File: config.mk
export PLATFORM = asap7
export DESIGN_NAME = fast_com_decoder
export DESIGN_NICKNAME = d
export VERILOG_FILES = /design/src/rtl/fast_com_decoder.sv
export SDC_FILE = /design/constraint.sdc
export NUM_CORES = 1
export LEC_CHECK = 0
export CORE_ASPECT_RATIO = 0.75
export CORE_UTILIZATION = 28
export CORNER = TC
export CTS_CLUSTER_DIAMETER = 20
export DETAILED_ROUTE_END_ITERATION = 7
export DONT_BUFFER_PORTS = 1
export GPL_ROUTABILITY_DRIVEN = 1
export SLEW_MARGIN = 5
export SYNTH_ARGS = -nofsm -noshare
export SYNTH_HDL_FRONTEND = slang
export SYNTH_SLANG_ARGS = --single-unit
File: constraint.sdc
# times in ps, capacitances in fF
create_clock -name clk320 -period 290 [get_ports clk320]
set_input_delay 58 -clock clk320 [delete_from_list [all_inputs] [get_ports clk320]]
set_output_delay 58 -clock clk320 [all_outputs]
set_load 1 [all_outputs]
File: src/rtl/fast_com_decoder.sv
//------------------------------------------------------------------------------
// fast_com_decoder
//
// Purpose:
//   Recovers byte alignment on a 320 Mb/s fast-command serial stream and
//   decodes the aligned bytes into one-hot command strobes. Alignment is found
//   by hunting for the IDLE pattern (0xF0) at any bit position. It is then
//   confirmed over LOCK_COUNT consecutive byte boundaries. Lock is dropped
//   after UNLOCK_ERR consecutive illegal bytes.
//
// Parameters:
//   LOCK_COUNT  consecutive aligned IDLE bytes needed to lock   (2..15)
//   UNLOCK_ERR  consecutive illegal bytes that drop lock         (1..15)
//
// Ports:
//   clk320         in   320 MHz bit clock, rising edge
//   rstn           in   asynchronous active-low reset
//   fastComSerial  in   serial stream, MSB of each byte first
//   aligned        out  high while locked
//   byteValid      out  one-cycle strobe per decoded byte
//   fastComByte    out  last captured aligned byte, held between strobes
//   cmdPulse       out  one-hot command strobe, qualified by byteValid
//   cmdErr         out  one-cycle strobe for an aligned illegal byte
//   errCount       out  saturating count of illegal bytes seen while locked
//
// Configuration:
//   FC_DECODER_ERRCNT_EN  when defined, errCount counts illegal locked bytes
//                         and saturates at 255. It is cleared only by reset.
//                         When undefined, errCount is tied to zero.
//------------------------------------------------------------------------------
module fast_com_decoder #(
  parameter int LOCK_COUNT = 4,
  parameter int UNLOCK_ERR = 4
) (
  input  logic       clk320,
  input  logic       rstn,
  input  logic       fastComSerial,
  output logic       aligned,
  output logic       byteValid,
  output logic [7:0] fastComByte,
  output logic [9:0] cmdPulse,
  output logic       cmdErr,
  output logic [7:0] errCount
);

  localparam logic [1:0] ST_SEARCH  = 2'd0;
  localparam logic [1:0] ST_CONFIRM = 2'd1;
  localparam logic [1:0] ST_LOCKED  = 2'd2;

  localparam logic [7:0] IDLE_CODE  = 8'hF0;
  localparam logic [3:0] LOCK_LIMIT = 4'(LOCK_COUNT);
  localparam logic [3:0] ERR_LIMIT  = 4'(UNLOCK_ERR);

  // Legal codes, entry n drives cmdPulse[n].
  localparam logic [79:0] CODE_TABLE = {
    8'hAA, 8'hA5, 8'h99, 8'h96, 8'h69,
    8'h66, 8'h55, 8'h5A, 8'h33, 8'hF0
  };

  logic [1:0] r_state;
  logic [7:0] r_shreg;
  logic [2:0] r_phase;
  logic [3:0] r_good_cnt;
  logic [3:0] r_err_run;
  logic       r_byte_valid;
  logic [7:0] r_byte;
  logic [9:0] r_cmd_pulse;
  logic       r_cmd_err;

  logic [9:0] w_onehot;
  logic       w_legal;
  logic       w_is_idle;
  logic       w_boundary;
  logic [3:0] w_good_inc;
  logic [3:0] w_err_inc;

  for (genvar gi = 0; gi < 10; gi++) begin : g_decode
    assign w_onehot[gi] = (r_shreg == CODE_TABLE[gi*8 +: 8]);
  end

  assign w_legal    = |w_onehot;
  assign w_is_idle  = (r_shreg == IDLE_CODE);
  // Phase is 0 on the cycle after the alignment match, so phase 7 is the
  // cycle in which the shift register holds a complete byte.
  assign w_boundary = (r_phase == 3'd7);
  assign w_good_inc = r_good_cnt + 4'd1;
  assign w_err_inc  = r_err_run + 4'd1;

  always_ff @(posedge clk320 or negedge rstn) begin
    if (!rstn) begin
      r_state      <= ST_SEARCH;
      r_shreg      <= 8'h00;
      r_phase      <= 3'd0;
      r_good_cnt   <= 4'd0;
      r_err_run    <= 4'd0;
      r_byte_valid <= 1'b0;
      r_byte       <= 8'h00;
      r_cmd_pulse  <= 10'd0;
      r_cmd_err    <= 1'b0;
    end else begin
      r_shreg      <= {r_shreg[6:0], fastComSerial};
      r_phase      <= r_phase + 3'd1;
      r_byte_valid <= 1'b0;
      r_cmd_pulse  <= 10'd0;
      r_cmd_err    <= 1'b0;

      case (r_state)
        ST_SEARCH: begin
          // A match restarts the phase even if it lands on a boundary.
          if (w_is_idle) begin
            r_phase    <= 3'd0;
            r_good_cnt <= 4'd1;
            r_state    <= ST_CONFIRM;
          end
        end

        ST_CONFIRM: begin
          if (w_boundary) begin
            if (w_is_idle) begin
              r_good_cnt <= w_good_inc;
              if (w_good_inc == LOCK_LIMIT) begin
                r_state   <= ST_LOCKED;
                r_err_run <= 4'd0;
              end
            end else begin
              r_good_cnt <= 4'd0;
              r_state    <= ST_SEARCH;
            end
          end
        end

        ST_LOCKED: begin
          if (w_boundary) begin
            r_byte_valid <= 1'b1;
            r_byte       <= r_shreg;
            r_cmd_pulse  <= w_onehot;
            r_cmd_err    <= ~w_legal;
            if (w_legal) begin
              r_err_run <= 4'd0;
            end else if (w_err_inc == ERR_LIMIT) begin
              // The offending byte is still reported; lock drops on the
              // same edge that launches its strobe.
              r_err_run  <= 4'd0;
              r_good_cnt <= 4'd0;
              r_state    <= ST_SEARCH;
            end else begin
              r_err_run <= w_err_inc;
            end
          end
        end

        default: begin
          r_state <= ST_SEARCH;
        end
      endcase
    end
  end

`ifdef FC_DECODER_ERRCNT_EN
  logic [7:0] r_err_count;
  logic       w_err_hit;

  assign w_err_hit = (r_state == ST_LOCKED) && w_boundary && !w_legal;

  always_ff @(posedge clk320 or negedge rstn) begin
    if (!rstn) begin
      r_err_count <= 8'd0;
    end else if (w_err_hit && (r_err_count != 8'hFF)) begin
      r_err_count <= r_err_count + 8'd1;
    end
  end

  assign errCount = r_err_count;
`else
  assign errCount = 8'd0;
`endif

  assign aligned     = (r_state == ST_LOCKED);
  assign byteValid   = r_byte_valid;
  assign fastComByte = r_byte;
  assign cmdPulse    = r_cmd_pulse;
  assign cmdErr      = r_cmd_err;

endmodule
* Word level (Yosys, flattened, before mapping)
Index checks and enable logic that the tools add are counted.
** Operators by class
- Reduce and logical (&&, ||, !) cells :: 8
- Mux-type cells :: 30
- Equality and inequality tests :: 23
- Bitwise operators :: 1
- Add/sub/neg operators :: 3
** Operator list (count)
- two-way mux 4 bit :: 12
- equality test 8 bit, second input constant :: 5
- equality test 8 x 7 -> 1 bit, second input constant :: 4
- two-way mux 10 bit :: 2
- two-way mux 2 bit :: 7
- one-hot mux 4 bit (3 select lines) :: 1
- AND reduction 6 bit :: 2
- inequality test 2 bit, second input constant :: 5
- OR reduction 10 bit :: 1
- adder 4 x 1 -> 4 bit, second input constant :: 2
- equality test 4 x 3 -> 1 bit, second input constant :: 2
- equality test 8 x 6 -> 1 bit, second input constant :: 1
- one-hot mux 4 bit (2 select lines) :: 1
- two-way mux 3 bit :: 2
- one-hot mux 2 bit (3 select lines) :: 1
- AND reduction 5 bit :: 1
- two-way mux 1 bit :: 4
- inequality test 2 x 1 -> 1 bit, second input constant :: 2
- adder 3 x 1 -> 3 bit, second input constant :: 1
- equality test 3 bit, second input constant :: 1
- inequality test 3 bit, second input constant :: 1
- nonzero test 3 bit :: 1
- equality test 2 x 1 -> 1 bit, second input constant :: 1
- equality test 2 bit, second input constant :: 1
- other kinds (4) :: 4
** Storage, ports and cells
- Flip-flop bits (word level) :: 41
- Input bits :: 3
- Word-level logic and storage cells :: 74
- Output and inout port bits :: 29

* Logic depth before layout (Yosys ltp)
Gate-level depths: netlist (run 1).
- Depth in word-level cells :: 6
- Depth in mapped cells :: 7
- Depth with buffers taken out :: 6

* Least setup slack after synthesis (run 1)
Ideal clock, no wire load.
- Path type :: reg-to-reg
- Start point :: register r_phase[0]
- End point :: register r_err_run[3]
- Required time :: 271.2 ps
- Slack :: 11.1 ps
- Path buffers :: 1
- Library setup time :: 18.8 ps
- Clock period less this slack :: 278.9 ps
- Cell stages (with the launch flop) :: 8
- Data arrival time :: 260.1 ps
- Path through :: DFFASRHQNx1 OR3x1 BUFx3 OR4x1 AOI21x1 OA21x2 XNOR2x1 OA21x2
** Between the ends
- Word-level cells in the longest chain between the ends :: 3
- Elaborated cells on any way between the ends :: 4
- Those cells by class :: eq/ne: 3; reduce/logical: 1
** RTL lines
- start, declared :: line 62 : logic [2:0] r_phase;
- start signal, assigned :: line 102 : r_phase <= r_phase + 3'd1;
- equality test 3 bit (*) :: line 85 : assign w_boundary = (r_phase == 3'd7);
- inequality test 2 bit (no line) or inequality test 2 x 1 -> 1 bit (tied branches)
- AND reduction 5 bit (no line) (*)
- end signal, assigned :: line 147 : r_err_run <= w_err_inc;
- end, declared :: line 64 : logic [3:0] r_err_run;
Every way passes the cells marked *; elsewhere a longest branch is shown, timed or not.
A chain may end at the register's enable or synchronous reset.

* Worst setup path after layout (run 1)
- Start point :: register r_shreg[1]
- End point :: register r_state[1]
** Between the ends
- Word-level cells in the longest chain between the ends :: 4
- Elaborated cells on any way between the ends :: 18
- Those cells by class :: eq/ne: 13; mux: 3; reduce/logical: 2
** RTL lines
- start, declared :: line 61 : logic [7:0] r_shreg;
- start signal, assigned :: line 101 : r_shreg <= {r_shreg[6:0], fastComSerial};
- equality test 8 x 6 -> 1 bit (tied with other cells) :: line 78 : assign w_onehot[gi] = (r_shreg == CODE_TABLE[gi*8 +: 8]);
- OR reduction 10 bit or two-way mux 2 bit (tied branches) :: line 81, 119
- inequality test 2 bit (no line) or two-way mux 2 bit (tied branches)
- AND reduction 6 bit (no line) or one-hot mux 2 bit (3 select lines) (tied branches)
- end signal, assigned :: line 91 : r_state <= ST_SEARCH;
- end signal, assigned :: line 113 : r_state <= ST_CONFIRM;
- end signal, assigned :: line 122 : r_state <= ST_LOCKED;
- end, declared :: line 60 : logic [1:0] r_state;
Parallel ways exist; a longest one is shown, timed or not. The select of a mux whose other input is x is not followed.

==> results of run 1 <==
==> sequential cells by signal, summed over array words and instances, names as in the netlist <==
signal	cells
r_good_cnt	4
cmdPulse	10
r_shreg	8
r_phase	3
byteValid	1
r_state	2
fastComByte	8
cmdErr	1
r_err_run	4
==> worst max-delay path, stage by stage (launching register included) <==
cell	delay (ps)
DFFASRHQNx1	83
BUFx6f	30
AND4x1	22
AOI22x1	17
AND4x2	44
AOI211x1	42
OR3x1	38
==> path summary, 6_finish.rpt <==
kind | startpoint | endpoint | slack (ps) | depth (start not counted)
min in group asynchronous | rstn | cmdPulse[4]$_DFF_PN0_ | 34 | 1
hold reg to reg | r_shreg[5]$_DFF_PN0_ | r_shreg[6]$_DFF_PN0_ | 62 | 1
setup reg to reg | r_shreg[1]$_DFF_PN0_ | r_state[1]$_DFFE_PN0P_ | 8 | 6
setup / recovery | r_shreg[1]$_DFF_PN0_ | r_state[1]$_DFFE_PN0P_ | 8 | 6
max in group asynchronous | rstn | r_phase[0]$_DFF_PN0_ | 222 | 1
hold / removal | fastComSerial | r_shreg[0]$_DFF_PN0_ | 18 | 2
==> placed cells by master, fill, tap and decap left out, types with 2 or more instances in the layout <==
master        n
NAND2x1      15
TIEHIx1      41
AOI22x1       4
OAI21x1       3
OR4x1         8
BUFx6f        2
BUFx2         4
AO221x1       2
TIELOx1       8
OR3x1         7
AO21x1        5
OA21x2       15
AND4x1       15
BUFx4         5
DFFASRHQNx1  41
INVx2         5
AND3x1        9
BUFx3        20
INVx4         4
AND4x2        5
AND2x2       18
INVx1        31
AND5x1        2
AOI211x1      2
==> layout make-up <==
cell class	instances	area [um^2]
clock buffers	6	0.583
clock inverters	2	0.175
fillers	528	71.2
inverters	40	2.00
multi-input cells	120	12.4
flip-flops and latches	41	15.5
well taps	66	1.92
tie cells	49	2.14
repair buffers	25	2.26
==> power breakdown <==
group	internal, W	leakage (nW)	total [W]	switching, W
Clock	0.0000380	0.870	0.0000936	0.0000556
Combinational	0.000124	16.6	0.000248	0.000124
Sequential	0.000182	6.88	0.000209	0.0000272
Total	0.000343	24.4	0.000550	0.000207
==> cell families (layout without fill, tap and decap cells) <==
group	count (synthesis)	in the layout	share of synthesized area, %
AO/OA/AOI/OAI	34	34	12.8
flip-flops	41	41	49.8
other	2	49	0.280
AND/OR/NAND/NOR	84	84	25.8
buffers and inverters	54	73	10.3
XOR/XNOR	2	2	1.07
==> Yosys cell counts (2+ instances only) <==
| cell | n | area (um^2) |
|---|---|---|
| AOI22x1 | 4 | 0.583 |
| NAND2x1 | 15 | 1.31 |
| AO221x1 | 2 | 0.292 |
| AO21x1 | 5 | 0.437 |
| AOI211x1 | 2 | 0.350 |
| AND2x2 | 18 | 1.57 |
| DFFASRHQNx1 | 41 | 15.5 |
| OR3x1 | 7 | 0.612 |
| BUFx6f | 2 | 0.292 |
| BUFx2 | 9 | 0.656 |
| INVx1 | 31 | 1.36 |
| INVx2 | 5 | 0.292 |
| AND4x2 | 3 | 0.350 |
| OA21x2 | 15 | 1.53 |
| BUFx3 | 3 | 0.262 |
| INVx4 | 2 | 0.175 |
| AND4x1 | 17 | 1.74 |
| OR4x1 | 8 | 0.816 |
| AND5x1 | 2 | 0.233 |
| OAI21x1 | 3 | 0.350 |
| AND3x1 | 9 | 0.787 |
==> what timing repair did <==
item	4_1_cts	5_1_grt
hold buffers	3	0
setup buffers	1	4
gates resized for setup	0	2
pin swaps	0	5
endpoints found under the setup margin	1	5
endpoints found under the hold margin	42	0
==> metrics by stage <==
| step | hold slack, ps | power (W) | instance area (um^2) | util (%) | setup TNS, ps |
|---|---|---|---|---|---|
| 2_1_floorplan | 36.8 | 0.000418 | 33.3 | - | 0 |
| 3_3_place_gp | 37.8 | 0.000454 | 35.5 | 32.8 | 0 |
| 3_5_place_dp | 37.6 | 0.000455 | 35.5 | 32.8 | 0 |
| 4_1_cts | 17.1 | 0.000554 | 36.6 | 33.8 | 0 |
| 5_1_grt | 16.1 | 0.000575 | 37.0 | 34.2 | -0.465 |
| 6_report | 18.3 | 0.000550 | 37.0 | 34.2 | 0 |
==> metal layers <==
| layer | up-vias | GRT usage [%] | wire length [um] |
|---|---|---|---|
| M2 | 1154 | 12.5 | 253 |
| M1 | 799 | - | - |
| M5 | 0 | 1.15 | 14 |
| M7 | - | 0 | 0 |
| M6 | 0 | 0 | 0 |
| M3 | 116 | 7.43 | 241 |
| M4 | 20 | 2.43 | 64 |
==> impl_results.html, run 1 <==
<table>
<tr><th>Metric</th><th>Value</th></tr>
<tr><th colspan="2">Finish</th></tr>
<tr><td>Growth of design area from synthesis to finish</td><td>18.6%</td></tr>
<tr><td>Final standard cell count with taps included and fillers excluded</td><td>349</td></tr>
<tr><td>Final antenna diode count</td><td>0</td></tr>
<tr><td>Layout cell share with drive strength beyond 1</td><td>30.7%</td></tr>
<tr><td>Net count, final</td><td>285</td></tr>
<tr><th colspan="2">Clock tree</th></tr>
<tr><td>Max clock buf depth</td><td>2</td></tr>
<tr><td>Post-CTS clock slew at the launch and capture registers of the worst setup and hold paths</td><td>25 ps</td></tr>
<tr><td>Clock tree from TritonCTS</td><td>built</td></tr>
<tr><td>Number of clock buffers inserted by TritonCTS</td><td>5</td></tr>
<tr><td>Clock latency reported for the late side of the worst-skew pair</td><td>57 ps</td></tr>
<tr><td># clock sinks</td><td>41</td></tr>
<tr><td>H-tree levels</td><td>2</td></tr>
<tr><td>CTS Root Buffer Type</td><td>BUFx4</td></tr>
<tr><th colspan="2">Floorplanning</th></tr>
<tr><td>Die W</td><td>14.2 um</td></tr>
<tr><td>Top-level I/O count</td><td>32</td></tr>
<tr><td>Floorplan row count</td><td>33</td></tr>
<tr><td>Chip Height</td><td>11.1 um</td></tr>
<tr><td>Core area</td><td>108 um^2</td></tr>
<tr><td>Starting density of the core</td><td>28.8%</td></tr>
<tr><td>Total die area</td><td>158 um^2</td></tr>
<tr><th colspan="2">Timing</th></tr>
<tr><td>Worst rel slew slack</td><td>44.3%</td></tr>
<tr><td>Top achievable clock speed</td><td>3550 MHz</td></tr>
<tr><td>Min setup slack post-route</td><td>8.39 ps</td></tr>
<tr><td>Final setup skew</td><td>3.89 ps</td></tr>
<tr><td>Final setup violation count</td><td>0</td></tr>
<tr><td>Tightest Pin Transition</td><td>178 ps</td></tr>
<tr><td>Shortest period the worst path allows</td><td>282 ps</td></tr>
<tr><td>Max-slew violation total from the final report</td><td>0</td></tr>
<tr><td>Final clock period utilization by the worst path</td><td>97.1%</td></tr>
<tr><td>Final number of hold-violating endpoints</td><td>0</td></tr>
<tr><th colspan="2">Synth</th></tr>
<tr><td>Number of synthesized register bits</td><td>41</td></tr>
<tr><td>Gate count after technology mapping</td><td>217</td></tr>
<tr><td>Post-synth ARST share</td><td>100%</td></tr>
<tr><td>Mean instance size in the synthesized netlist</td><td>0.144 um^2</td></tr>
<tr><td>Number of unique standard cell types used by synthesis</td><td>35</td></tr>
<tr><td>Post-synth top flop</td><td>DFFASRHQNx1</td></tr>
<tr><td>Share of the yosys chip area belonging to registers</td><td>49.8%</td></tr>
<tr><td>Post-synth design cell area</td><td>31.2 um^2</td></tr>
<tr><td>Total of warnings raised by yosys</td><td>1</td></tr>
<tr><th colspan="2">GRT</th></tr>
<tr><td>Global-route congestion overflow total</td><td>0</td></tr>
<tr><td>Global-route wire length before repair</td><td>947 um</td></tr>
<tr><td>Maximum number of pins on one net before global-route repair</td><td>42</td></tr>
<tr><td>Vias in the first global route</td><td>1883</td></tr>
<tr><td>Total Routing Usage GR</td><td>4.72%</td></tr>
<tr><th colspan="2">Power and ir drop</th></tr>
<tr><td>Worst IR drop on VDD</td><td>2890 uV</td></tr>
<tr><td>Static Leak</td><td>24.4 nW</td></tr>
<tr><td>Total power per unit cell area</td><td>14800 nW/um^2</td></tr>
<tr><th colspan="2">Routing</th></tr>
<tr><td>Antenna-violating nets left</td><td>0</td></tr>
<tr><td>Violation count after the first detailed-routing iteration</td><td>63</td></tr>
<tr><td>Detailed-route via count</td><td>2089</td></tr>
<tr><td>Via density</td><td>5.99</td></tr>
<tr><td>Overall routed net length</td><td>573 um</td></tr>
<tr><td>Pre-Repair DR Iteration Count</td><td>3</td></tr>
<tr><td>Final routed DRC violation total</td><td>0</td></tr>
<tr><td>Average routed wire per standard cell</td><td>1.64 um</td></tr>
<tr><th colspan="2">Critical path</th></tr>
<tr><td>Endpoint arrival time on the critical path</td><td>333 ps</td></tr>
<tr><td>Peak fanout along the critical path</td><td>5</td></tr>
<tr><td>Type of origin of the critical path</td><td>flip-flop</td></tr>
<tr><td>Sort of element at the end of the critical path</td><td>flip-flop</td></tr>
<tr><td>Worst setup path class</td><td>reg -&gt; reg</td></tr>
<tr><td>Req. time, crit path</td><td>341 ps</td></tr>
<tr><th colspan="2">Run status</th></tr>
<tr><td>Result of the run</td><td>finished, final reports clean</td></tr>
<tr><th colspan="2">Placed design</th></tr>
<tr><td>Cell count after placement</td><td>333</td></tr>
<tr><td>IO Port Bufs</td><td>0</td></tr>
<tr><td>Dpl hpwl</td><td>434 um</td></tr>
<tr><td>Gp weighted congestion</td><td>0.537</td></tr>
<tr><td>Dpl ws</td><td>4.42 ps</td></tr>
<tr><th colspan="2">Flow run</th></tr>
<tr><td>Maxcap violations</td><td>0</td></tr>
<tr><th colspan="2">Worst hold path</th></tr>
<tr><td>Classification of the worst-slack hold path</td><td>in -&gt; reg</td></tr>
</table>
(Power assumes the default switching activity.)
==> inputs of run 2 (changes only) <==
--- a/config.mk
+++ b/config.mk
@@ -6,4 +6,5 @@
 export NUM_CORES = 1
 export LEC_CHECK = 0
+export ABC_AREA = 1
 export CORE_ASPECT_RATIO = 0.75
 export CORE_UTILIZATION = 28
==> constraint.sdc (replaced) <==
# times in ps, capacitances in fF
create_clock -name clk320 -period 290 [get_ports clk320]
set_input_delay 14.5 -clock clk320 [delete_from_list [all_inputs] [get_ports clk320]]
set_output_delay 14.5 -clock clk320 [all_outputs]
set_load 1 [all_outputs]
==> run 2 against run 1 <==
Effect of this change: the flow now finishes with violations (setup timing); sequential share of layout area down 4.2 points; worst hold slack worse by 15 ps; total power is 1.0% higher; setup slack got worse by 15 ps; critical path type unchanged; critical endpoint is now r_good_cnt[0]$_DFFE_PN0P_.
==> impl_results.html, run 2 <==
<table>
<tr><th>Metric</th><th>Value</th></tr>
<tr><th colspan="2">Worst hold path</th></tr>
<tr><td>Classification of the worst-slack hold path</td><td>in -&gt; async</td></tr>
<tr><th colspan="2">Routing</th></tr>
<tr><td>Final routed DRC violation total</td><td>0</td></tr>
<tr><td>Detailed-route via count</td><td>2075</td></tr>
<tr><td>Wire length the detailed router placed on M2</td><td>251 um</td></tr>
<tr><td>Via density</td><td>5.27</td></tr>
<tr><td>Total M3 wirelength after detailed routing</td><td>232 um</td></tr>
<tr><td>Violation count after the first detailed-routing iteration</td><td>20</td></tr>
<tr><td>Detail Route M4 WL</td><td>50 um</td></tr>
<tr><td>Antenna-violating nets left</td><td>0</td></tr>
<tr><td>Pre-Repair DR Iteration Count</td><td>3</td></tr>
<tr><td>Average routed wire per standard cell</td><td>1.39 um</td></tr>
<tr><td>Overall routed net length</td><td>549 um</td></tr>
<tr><th colspan="2">Finish</th></tr>
<tr><td>FF/Latch Area</td><td>15.5 um^2</td></tr>
<tr><td>Final cell utilization of the core</td><td>34.3%</td></tr>
<tr><td>Final standard cell count with taps included and fillers excluded</td><td>394</td></tr>
<tr><td>Fill cell total of the finished layout</td><td>584</td></tr>
<tr><td>Net count, final</td><td>327</td></tr>
<tr><td>Max reg flops</td><td>10</td></tr>
<tr><td>Growth of design area from synthesis to finish</td><td>20.2%</td></tr>
<tr><td>Most common cell after layout, fill and taps aside</td><td>INVx1</td></tr>
<tr><td>Leading cell types in the layout, fill and taps excluded</td><td>INVx1, DFFASRHQNx1, TIEHIx1</td></tr>
<tr><td>Layout cell share with drive strength beyond 1</td><td>26.9%</td></tr>
<tr><td>Final antenna diode count</td><td>0</td></tr>
<tr><td>Area occupied by multi-input gates</td><td>15.3 um^2</td></tr>
<tr><th colspan="2">Timing</th></tr>
<tr><td>Tightest Pin Transition</td><td>178 ps</td></tr>
<tr><td>Final setup violation count</td><td>5</td></tr>
<tr><td>Min setup slack post-route</td><td>-7.00 ps</td></tr>
<tr><td>Worst rel slew slack</td><td>44.3%</td></tr>
<tr><td>Final number of hold-violating endpoints</td><td>0</td></tr>
<tr><td>Final setup skew</td><td>3.12 ps</td></tr>
<tr><td>Max-slew violation total from the final report</td><td>0</td></tr>
<tr><td>Final clock period utilization by the worst path</td><td>102%</td></tr>
<tr><td>Top achievable clock speed</td><td>3370 MHz</td></tr>
<tr><td>Shortest period the worst path allows</td><td>297 ps</td></tr>
<tr><td>Unrepaired setup endpoints after global routing</td><td>true</td></tr>
<tr><td>Final sum of negative setup slack</td><td>-26.6 ps</td></tr>
<tr><th colspan="2">Clock tree</th></tr>
<tr><td>Clock latency reported for the late side of the worst-skew pair</td><td>56 ps</td></tr>
<tr><td>CTS Root Buffer Type</td><td>BUFx4</td></tr>
<tr><td>Number of clock buffers inserted by TritonCTS</td><td>5</td></tr>
<tr><td># clock sinks</td><td>41</td></tr>
<tr><td>Post-CTS clock slew at the launch and capture registers of the worst setup and hold paths</td><td>22 ps</td></tr>
<tr><td>Max clock buf depth</td><td>2</td></tr>
<tr><td>Clock tree from TritonCTS</td><td>built</td></tr>
<tr><td>H-tree levels</td><td>2</td></tr>
<tr><th colspan="2">Flow run</th></tr>
<tr><td>Maxcap violations</td><td>0</td></tr>
<tr><th colspan="2">Synth</th></tr>
<tr><td>Dominant cell type by area after synthesis</td><td>DFFASRHQNx1</td></tr>
<tr><td>Gate count after technology mapping</td><td>252</td></tr>
<tr><td>Mean instance size in the synthesized netlist</td><td>0.136 um^2</td></tr>
<tr><td>Total of warnings raised by yosys</td><td>1</td></tr>
<tr><td>Post-synth design cell area</td><td>34.2 um^2</td></tr>
<tr><td>Cell with the most instances after synthesis</td><td>INVx1</td></tr>
<tr><td>Post-synth top flop</td><td>DFFASRHQNx1</td></tr>
<tr><td>Top cell types by occurrence after synthesis</td><td>INVx1, DFFASRHQNx1, NOR2x1</td></tr>
<tr><td>Number of unique standard cell types used by synthesis</td><td>28</td></tr>
<tr><td>Dominant cells by area after synthesis</td><td>DFFASRHQNx1, NOR2x1, NAND2x1</td></tr>
<tr><td>Number of synthesized register bits</td><td>41</td></tr>
<tr><td>Proportion of netlist area held by the largest area contributor</td><td>45.4%</td></tr>
<tr><td>Share of the yosys chip area belonging to registers</td><td>45.4%</td></tr>
<tr><td>Post-synth ARST share</td><td>100%</td></tr>
<tr><th colspan="2">Critical path</th></tr>
<tr><td>Endpoint arrival time on the critical path</td><td>336 ps</td></tr>
<tr><td>Peak fanout along the critical path</td><td>4</td></tr>
<tr><td>Req. time, crit path</td><td>329 ps</td></tr>
<tr><td>Sort of element at the end of the critical path</td><td>flip-flop</td></tr>
<tr><td>Type of origin of the critical path</td><td>flip-flop</td></tr>
<tr><td>Worst setup path class</td><td>reg -&gt; reg</td></tr>
<tr><th colspan="2">GRT</th></tr>
<tr><td>Global-route congestion overflow total</td><td>0</td></tr>
<tr><td>Total Routing Usage GR</td><td>4.24%</td></tr>
<tr><td>Vias in the first global route</td><td>1961</td></tr>
<tr><td>Maximum number of pins on one net before global-route repair</td><td>42</td></tr>
<tr><td>Global-route wire length before repair</td><td>922 um</td></tr>
<tr><th colspan="2">Power and ir drop</th></tr>
<tr><td>Worst IR drop on VDD</td><td>3070 uV</td></tr>
<tr><td>Static Leak</td><td>27.7 nW</td></tr>
<tr><td>Total power per unit cell area</td><td>13500 nW/um^2</td></tr>
<tr><th colspan="2">Run status</th></tr>
<tr><td>Violations in the final reports</td><td>setup timing</td></tr>
<tr><td>Result of the run</td><td>finished, violations left</td></tr>
<tr><th colspan="2">Placed design</th></tr>
<tr><td>Cell count after placement</td><td>372</td></tr>
<tr><td>Gp weighted congestion</td><td>0.538</td></tr>
<tr><td>Dpl hpwl</td><td>432 um</td></tr>
<tr><td>Dpl ws</td><td>-8.01 ps</td></tr>
<tr><td>IO Port Bufs</td><td>0</td></tr>
<tr><th colspan="2">Floorplanning</th></tr>
<tr><td>Top-level I/O count</td><td>32</td></tr>
<tr><td>Core area</td><td>120 um^2</td></tr>
<tr><td>Starting density of the core</td><td>28.5%</td></tr>
<tr><td>Floorplan row count</td><td>35</td></tr>
<tr><td>Die W</td><td>14.8 um</td></tr>
<tr><td>Total die area</td><td>171 um^2</td></tr>
<tr><td>Chip Height</td><td>11.6 um</td></tr>
</table>
-- run 2: cell count changes after synthesis, sizes merged, moves of 10 or more --
cell / delta
AND2: -10
AND4: -20
NOR2: +37
OA21: -11
NAND2: +28
INV: +14
-- run 2: what timing repair did --
| item | 4_1_cts | 5_1_grt |
|---|---|---|
| gates cloned | 0 | 0 |
| hold endpoints to repair | 42 | 0 |
| gates resized for setup | 0 | 4 |
| hold buffers | 6 | 0 |
| setup buffers | 4 | 5 |
| pin swaps | 19 | 12 |
| endpoints found under the setup margin | 4 | 9 |
-- run 2: area by class of cell --
| cell class | count | area share, % |
|---|---|---|
| Multi-Input combinational cell | 145 | 37.3 |
| Tap cell | 70 | 4.96 |
| Clock buffer | 7 | 1.84 |
| Sequential cell | 41 | 37.8 |
| Timing Repair Buffer | 28 | 6.31 |
| Tie cell | 49 | 5.21 |
| Inverter | 54 | 6.60 |
-- run 2: layer usage --
metal / GRT usage [%] / vias up / share of wire, %
M7: 0 / - / 0
M6: 0 / 0 / 0
M5: 1.16 / 0 / 2.9
M4: 2.17 / 21 / 9.1
M3: 6.95 / 86 / 42
M2: 10.8 / 1132 / 46
M1: - / 836 / -
-- run 2: power by group --
part / internal, W / switching [W] / leakage [nW]
Clock: 0.0000461 / 0.0000498 / 0.904
Combinational: 0.000105 / 0.000153 / 20.1
Sequential: 0.000178 / 0.0000245 / 6.64
Total: 0.000329 / 0.000227 / 27.7
-- run 2: critical path: stages, from the launching register on --
cell         delay, ps
DFFASRHQNx1         76
BUFx3               31
NAND2x1             15
NOR2x1              20
NAND2x1             20
NAND2x1             14
NOR3x1              20
NAND3x1             18
AOI21x1             30
NAND2x1             19
NAND2x2             14
-- run 2: worst paths after layout --
kind	startpoint	endpoint	slack (ps)	cells past startpoint
max	r_shreg[3]$_DFF_PN0_	r_good_cnt[0]$_DFFE_PN0P_	-7	10
min	rstn	cmdPulse[5]$_DFF_PN0_	3	2
max reg2reg	r_shreg[3]$_DFF_PN0_	r_good_cnt[0]$_DFFE_PN0P_	-7	10
min reg2reg	r_shreg[3]$_DFF_PN0_	r_shreg[4]$_DFF_PN0_	66	1
max in group asynchronous	rstn	r_phase[0]$_DFF_PN0_	247	2
min in group clk320	fastComSerial	r_shreg[0]$_DFF_PN0_	8	4
-- run 2: logic make-up (layout without fill, tap and decap cells) --
family | count (synthesis) | after routing | share of synthesized area, %
AO/OA/AOI/OAI | 30 | 30 | 9.08
XOR/XNOR | 3 | 3 | 1.41
flip-flops | 41 | 41 | 45.4
other | 2 | 49 | 0.256
buffers and inverters | 64 | 89 | 10.0
AND/OR/NAND/NOR | 112 | 112 | 33.8
-- run 2: through the flow --
stage	power, W	hold slack, ps	instance area (um^2)
after floorplan	0.000414	-6.66	36.3
after global placement	0.000454	-5.82	38.9
after detailed placement	0.000455	-5.78	38.9
after CTS	0.000557	6.29	40.4
after global routing	0.000583	4.85	41.1
final	0.000556	3.18	41.1
==> inputs of run 3 (changes only) <==
RECOVER_POWER = 50   (was default)
==> run 3 against run 2 <==
Effect of this change: critical path type unchanged; worst hold slack barely moved; sequential cell count did not move; clock skew barely moved; the flow still finishes with violations (setup timing); global-route usage did not move; core utilization fell by 0.061 points; clock-buffer cell count did not move; setup slack barely moved; first-iteration DRC count rose by 20%.
==> impl_results.html, run 3 (synthesis gave the netlist of run 2 again) <==
<table>
<tr><th>Metric</th><th>Value</th></tr>
<tr><th colspan="2">Worst hold path</th></tr>
<tr><td>Classification of the worst-slack hold path</td><td>in -&gt; async</td></tr>
<tr><th colspan="2">Timing</th></tr>
<tr><td>Final number of hold-violating endpoints</td><td>0</td></tr>
<tr><td>Worst rel slew slack</td><td>44.3%</td></tr>
<tr><td>Min setup slack post-route</td><td>-7.00 ps</td></tr>
<tr><td>Final setup skew</td><td>3.10 ps</td></tr>
<tr><td>Final sum of negative setup slack</td><td>-26.6 ps</td></tr>
<tr><td>Max-slew violation total from the final report</td><td>0</td></tr>
<tr><td>Final setup violation count</td><td>5</td></tr>
<tr><td>Top achievable clock speed</td><td>3370 MHz</td></tr>
<tr><td>Shortest period the worst path allows</td><td>297 ps</td></tr>
<tr><td>Unrepaired setup endpoints after global routing</td><td>true</td></tr>
<tr><td>Final clock period utilization by the worst path</td><td>102%</td></tr>
<tr><td>Tightest Pin Transition</td><td>178 ps</td></tr>
<tr><th colspan="2">Finish</th></tr>
<tr><td>Most common cell after layout, fill and taps aside</td><td>INVx1</td></tr>
<tr><td>Layout cell share with drive strength beyond 1</td><td>26.9%</td></tr>
<tr><td>Growth of design area from synthesis to finish</td><td>20.0%</td></tr>
<tr><td>Leading cell types in the layout, fill and taps excluded</td><td>INVx1, DFFASRHQNx1, TIEHIx1</td></tr>
<tr><td>Post-route standard cell area excluding fillers</td><td>41.0 um^2</td></tr>
<tr><td>Fill cell total of the finished layout</td><td>584</td></tr>
<tr><td>Final antenna diode count</td><td>0</td></tr>
<tr><td>Net count, final</td><td>327</td></tr>
<tr><td>Max reg flops</td><td>10</td></tr>
<tr><td>Final cell utilization of the core</td><td>34.2%</td></tr>
<tr><td>Final standard cell count with taps included and fillers excluded</td><td>394</td></tr>
<tr><th colspan="2">Run status</th></tr>
<tr><td>Result of the run</td><td>finished, violations left</td></tr>
<tr><td>Violations in the final reports</td><td>setup timing</td></tr>
<tr><th colspan="2">GRT</th></tr>
<tr><td>GRT busiest layer</td><td>M2</td></tr>
<tr><td>Maximum number of pins on one net before global-route repair</td><td>42</td></tr>
<tr><td>Global-route congestion overflow total</td><td>0</td></tr>
<tr><td>Vias in the first global route</td><td>1961</td></tr>
<tr><td>Global-route track usage on M3</td><td>6.95%</td></tr>
<tr><td>M4 usage</td><td>2.17%</td></tr>
<tr><td>Total Routing Usage GR</td><td>4.24%</td></tr>
<tr><td>Global-route wire length before repair</td><td>922 um</td></tr>
<tr><td>GR M2 Demand/Resource</td><td>10.8%</td></tr>
<tr><th colspan="2">Critical path</th></tr>
<tr><td>End of the critical path</td><td>r_good_cnt[0]$_DFFE_PN0P_</td></tr>
<tr><td>Endpoint arrival time on the critical path</td><td>336 ps</td></tr>
<tr><td>Setup crit start</td><td>r_shreg[3]$_DFF_PN0_</td></tr>
<tr><td>Worst setup path class</td><td>reg -&gt; reg</td></tr>
<tr><td>Reg-to-reg critical path startpoint</td><td>r_shreg[3]$_DFF_PN0_</td></tr>
<tr><td>R2r endpoint</td><td>r_good_cnt[0]$_DFFE_PN0P_</td></tr>
<tr><td>Depth of the worst register-to-register path</td><td>10</td></tr>
<tr><td>Req. time, crit path</td><td>329 ps</td></tr>
<tr><td>Sort of element at the end of the critical path</td><td>flip-flop</td></tr>
<tr><td>R2r setup slk</td><td>-7 ps</td></tr>
<tr><td>Peak fanout along the critical path</td><td>4</td></tr>
<tr><td>Type of origin of the critical path</td><td>flip-flop</td></tr>
<tr><th colspan="2">Floorplanning</th></tr>
<tr><td>Core area</td><td>120 um^2</td></tr>
<tr><td>Starting density of the core</td><td>28.5%</td></tr>
<tr><td>Chip Height</td><td>11.6 um</td></tr>
<tr><td>Top-level I/O count</td><td>32</td></tr>
<tr><td>Floorplan row count</td><td>35</td></tr>
<tr><td>Total die area</td><td>171 um^2</td></tr>
<tr><td>Die W</td><td>14.8 um</td></tr>
<tr><th colspan="2">Clock tree</th></tr>
<tr><td>CTS Root Buffer Type</td><td>BUFx4</td></tr>
<tr><td># clock sinks</td><td>41</td></tr>
<tr><td>Post-CTS clock slew at the launch and capture registers of the worst setup and hold paths</td><td>22 ps</td></tr>
<tr><td>Number of clock buffers inserted by TritonCTS</td><td>5</td></tr>
<tr><td>Clock tree from TritonCTS</td><td>built</td></tr>
<tr><td>Clock latency reported for the late side of the worst-skew pair</td><td>56 ps</td></tr>
<tr><td>Max clock buf depth</td><td>2</td></tr>
<tr><td>H-tree levels</td><td>2</td></tr>
<tr><th colspan="2">Power and ir drop</th></tr>
<tr><td>Total power per unit cell area</td><td>13500 nW/um^2</td></tr>
<tr><td>Worst IR drop on VDD</td><td>3070 uV</td></tr>
<tr><td>Static Leak</td><td>27.5 nW</td></tr>
<tr><th colspan="2">Routing</th></tr>
<tr><td>Final routed DRC violation total</td><td>0</td></tr>
<tr><td>Antenna-violating nets left</td><td>0</td></tr>
<tr><td>Detailed-route via count</td><td>2076</td></tr>
<tr><td>Pre-Repair DR Iteration Count</td><td>3</td></tr>
<tr><td>Violation count after the first detailed-routing iteration</td><td>24</td></tr>
<tr><td>Via density</td><td>5.27</td></tr>
<tr><td>Average routed wire per standard cell</td><td>1.40 um</td></tr>
<tr><td>Overall routed net length</td><td>550 um</td></tr>
<tr><th colspan="2">Placed design</th></tr>
<tr><td>Gp weighted congestion</td><td>0.538</td></tr>
<tr><td>Placed standard-cell area</td><td>38.9 um^2</td></tr>
<tr><td>Dpl hpwl</td><td>432 um</td></tr>
<tr><td>IO Port Bufs</td><td>0</td></tr>
<tr><td>Cell count after placement</td><td>372</td></tr>
<tr><th colspan="2">Flow run</th></tr>
<tr><td>Maxcap violations</td><td>0</td></tr>
</table>
## run 3: metrics by stage
step / setup WS (ps) / hold slack (ps) / total power (W)
finish: -7.00 / 3.20 / 0.000555
global route: -16.9 / 4.85 / 0.000582
CTS: -6.23 / 6.29 / 0.000557
detailed placement: -8.01 / -5.78 / 0.000455
global placement: -5.86 / -5.82 / 0.000454
floorplan: 2.23 / -6.66 / 0.000414
## run 3: critical path, stage by stage (launching register included)
cell and delay, ps:
DFFASRHQNx1 76, BUFx3 31, NAND2x1 15, NOR2x1 20
NAND2x1 20, NAND2x1 14, NOR3x1 20, NAND3x1 18
AOI21x1 30, NAND2x1 19, NAND2x2 14
## run 3: area by class of cell
class                      instances  area, um^2  share of cell area, %
tie                               49        2.14                   5.22
clock buffer                       7       0.758                   1.85
timing repair buffer              28        2.52                   6.15
inverter                          54        2.71                   6.61
tap                               70        2.04                   4.97
sequential                        41        15.5                   37.9
multi-input combinational        145        15.3                   37.3
## run 3: how the worst min path moves through the flow
stage	slack, ps	startpoint	cells after the start	endpoint
final	3	rstn	2	cmdPulse[5]$_DFF_PN0_
after global routing	5	fastComSerial	4	r_shreg[0]$_DFF_PN0_
after CTS	6	fastComSerial	4	r_shreg[0]$_DFF_PN0_
after global placement	-6	rstn	0	byteValid$_DFF_PN0_
after floorplan	-7	rstn	0	byteValid$_DFF_PN0_
after detailed placement	-6	rstn	0	cmdPulse[6]$_DFF_PN0_
## run 3: power by group
| group | switching, W | leakage (nW) | internal, W |
|---|---|---|---|
| Sequential | 0.0000244 | 6.64 | 0.000178 |
| Clock | 0.0000497 | 0.904 | 0.0000461 |
| Combinational | 0.000153 | 20.0 | 0.000105 |
| Total | 0.000227 | 27.5 | 0.000329 |
## run 3: routing by layer
layer  vias up  routed length, um  part of all wire (%)
M6           0                  0                     0
M2        1133                251                    46
M4          21                 50                   9.1
M3          86                232                    42
M1         836                  -                     -
M5           0                 16                   2.9
M7           -                  0                     0
## run 3: repair_timing
action	in CTS	in global routing
gates resized for setup	0	4
hold endpoints to repair	42	0
pin swaps	19	12
setup endpoints to repair	4	9
hold buffers	6	0
setup buffers	4	5
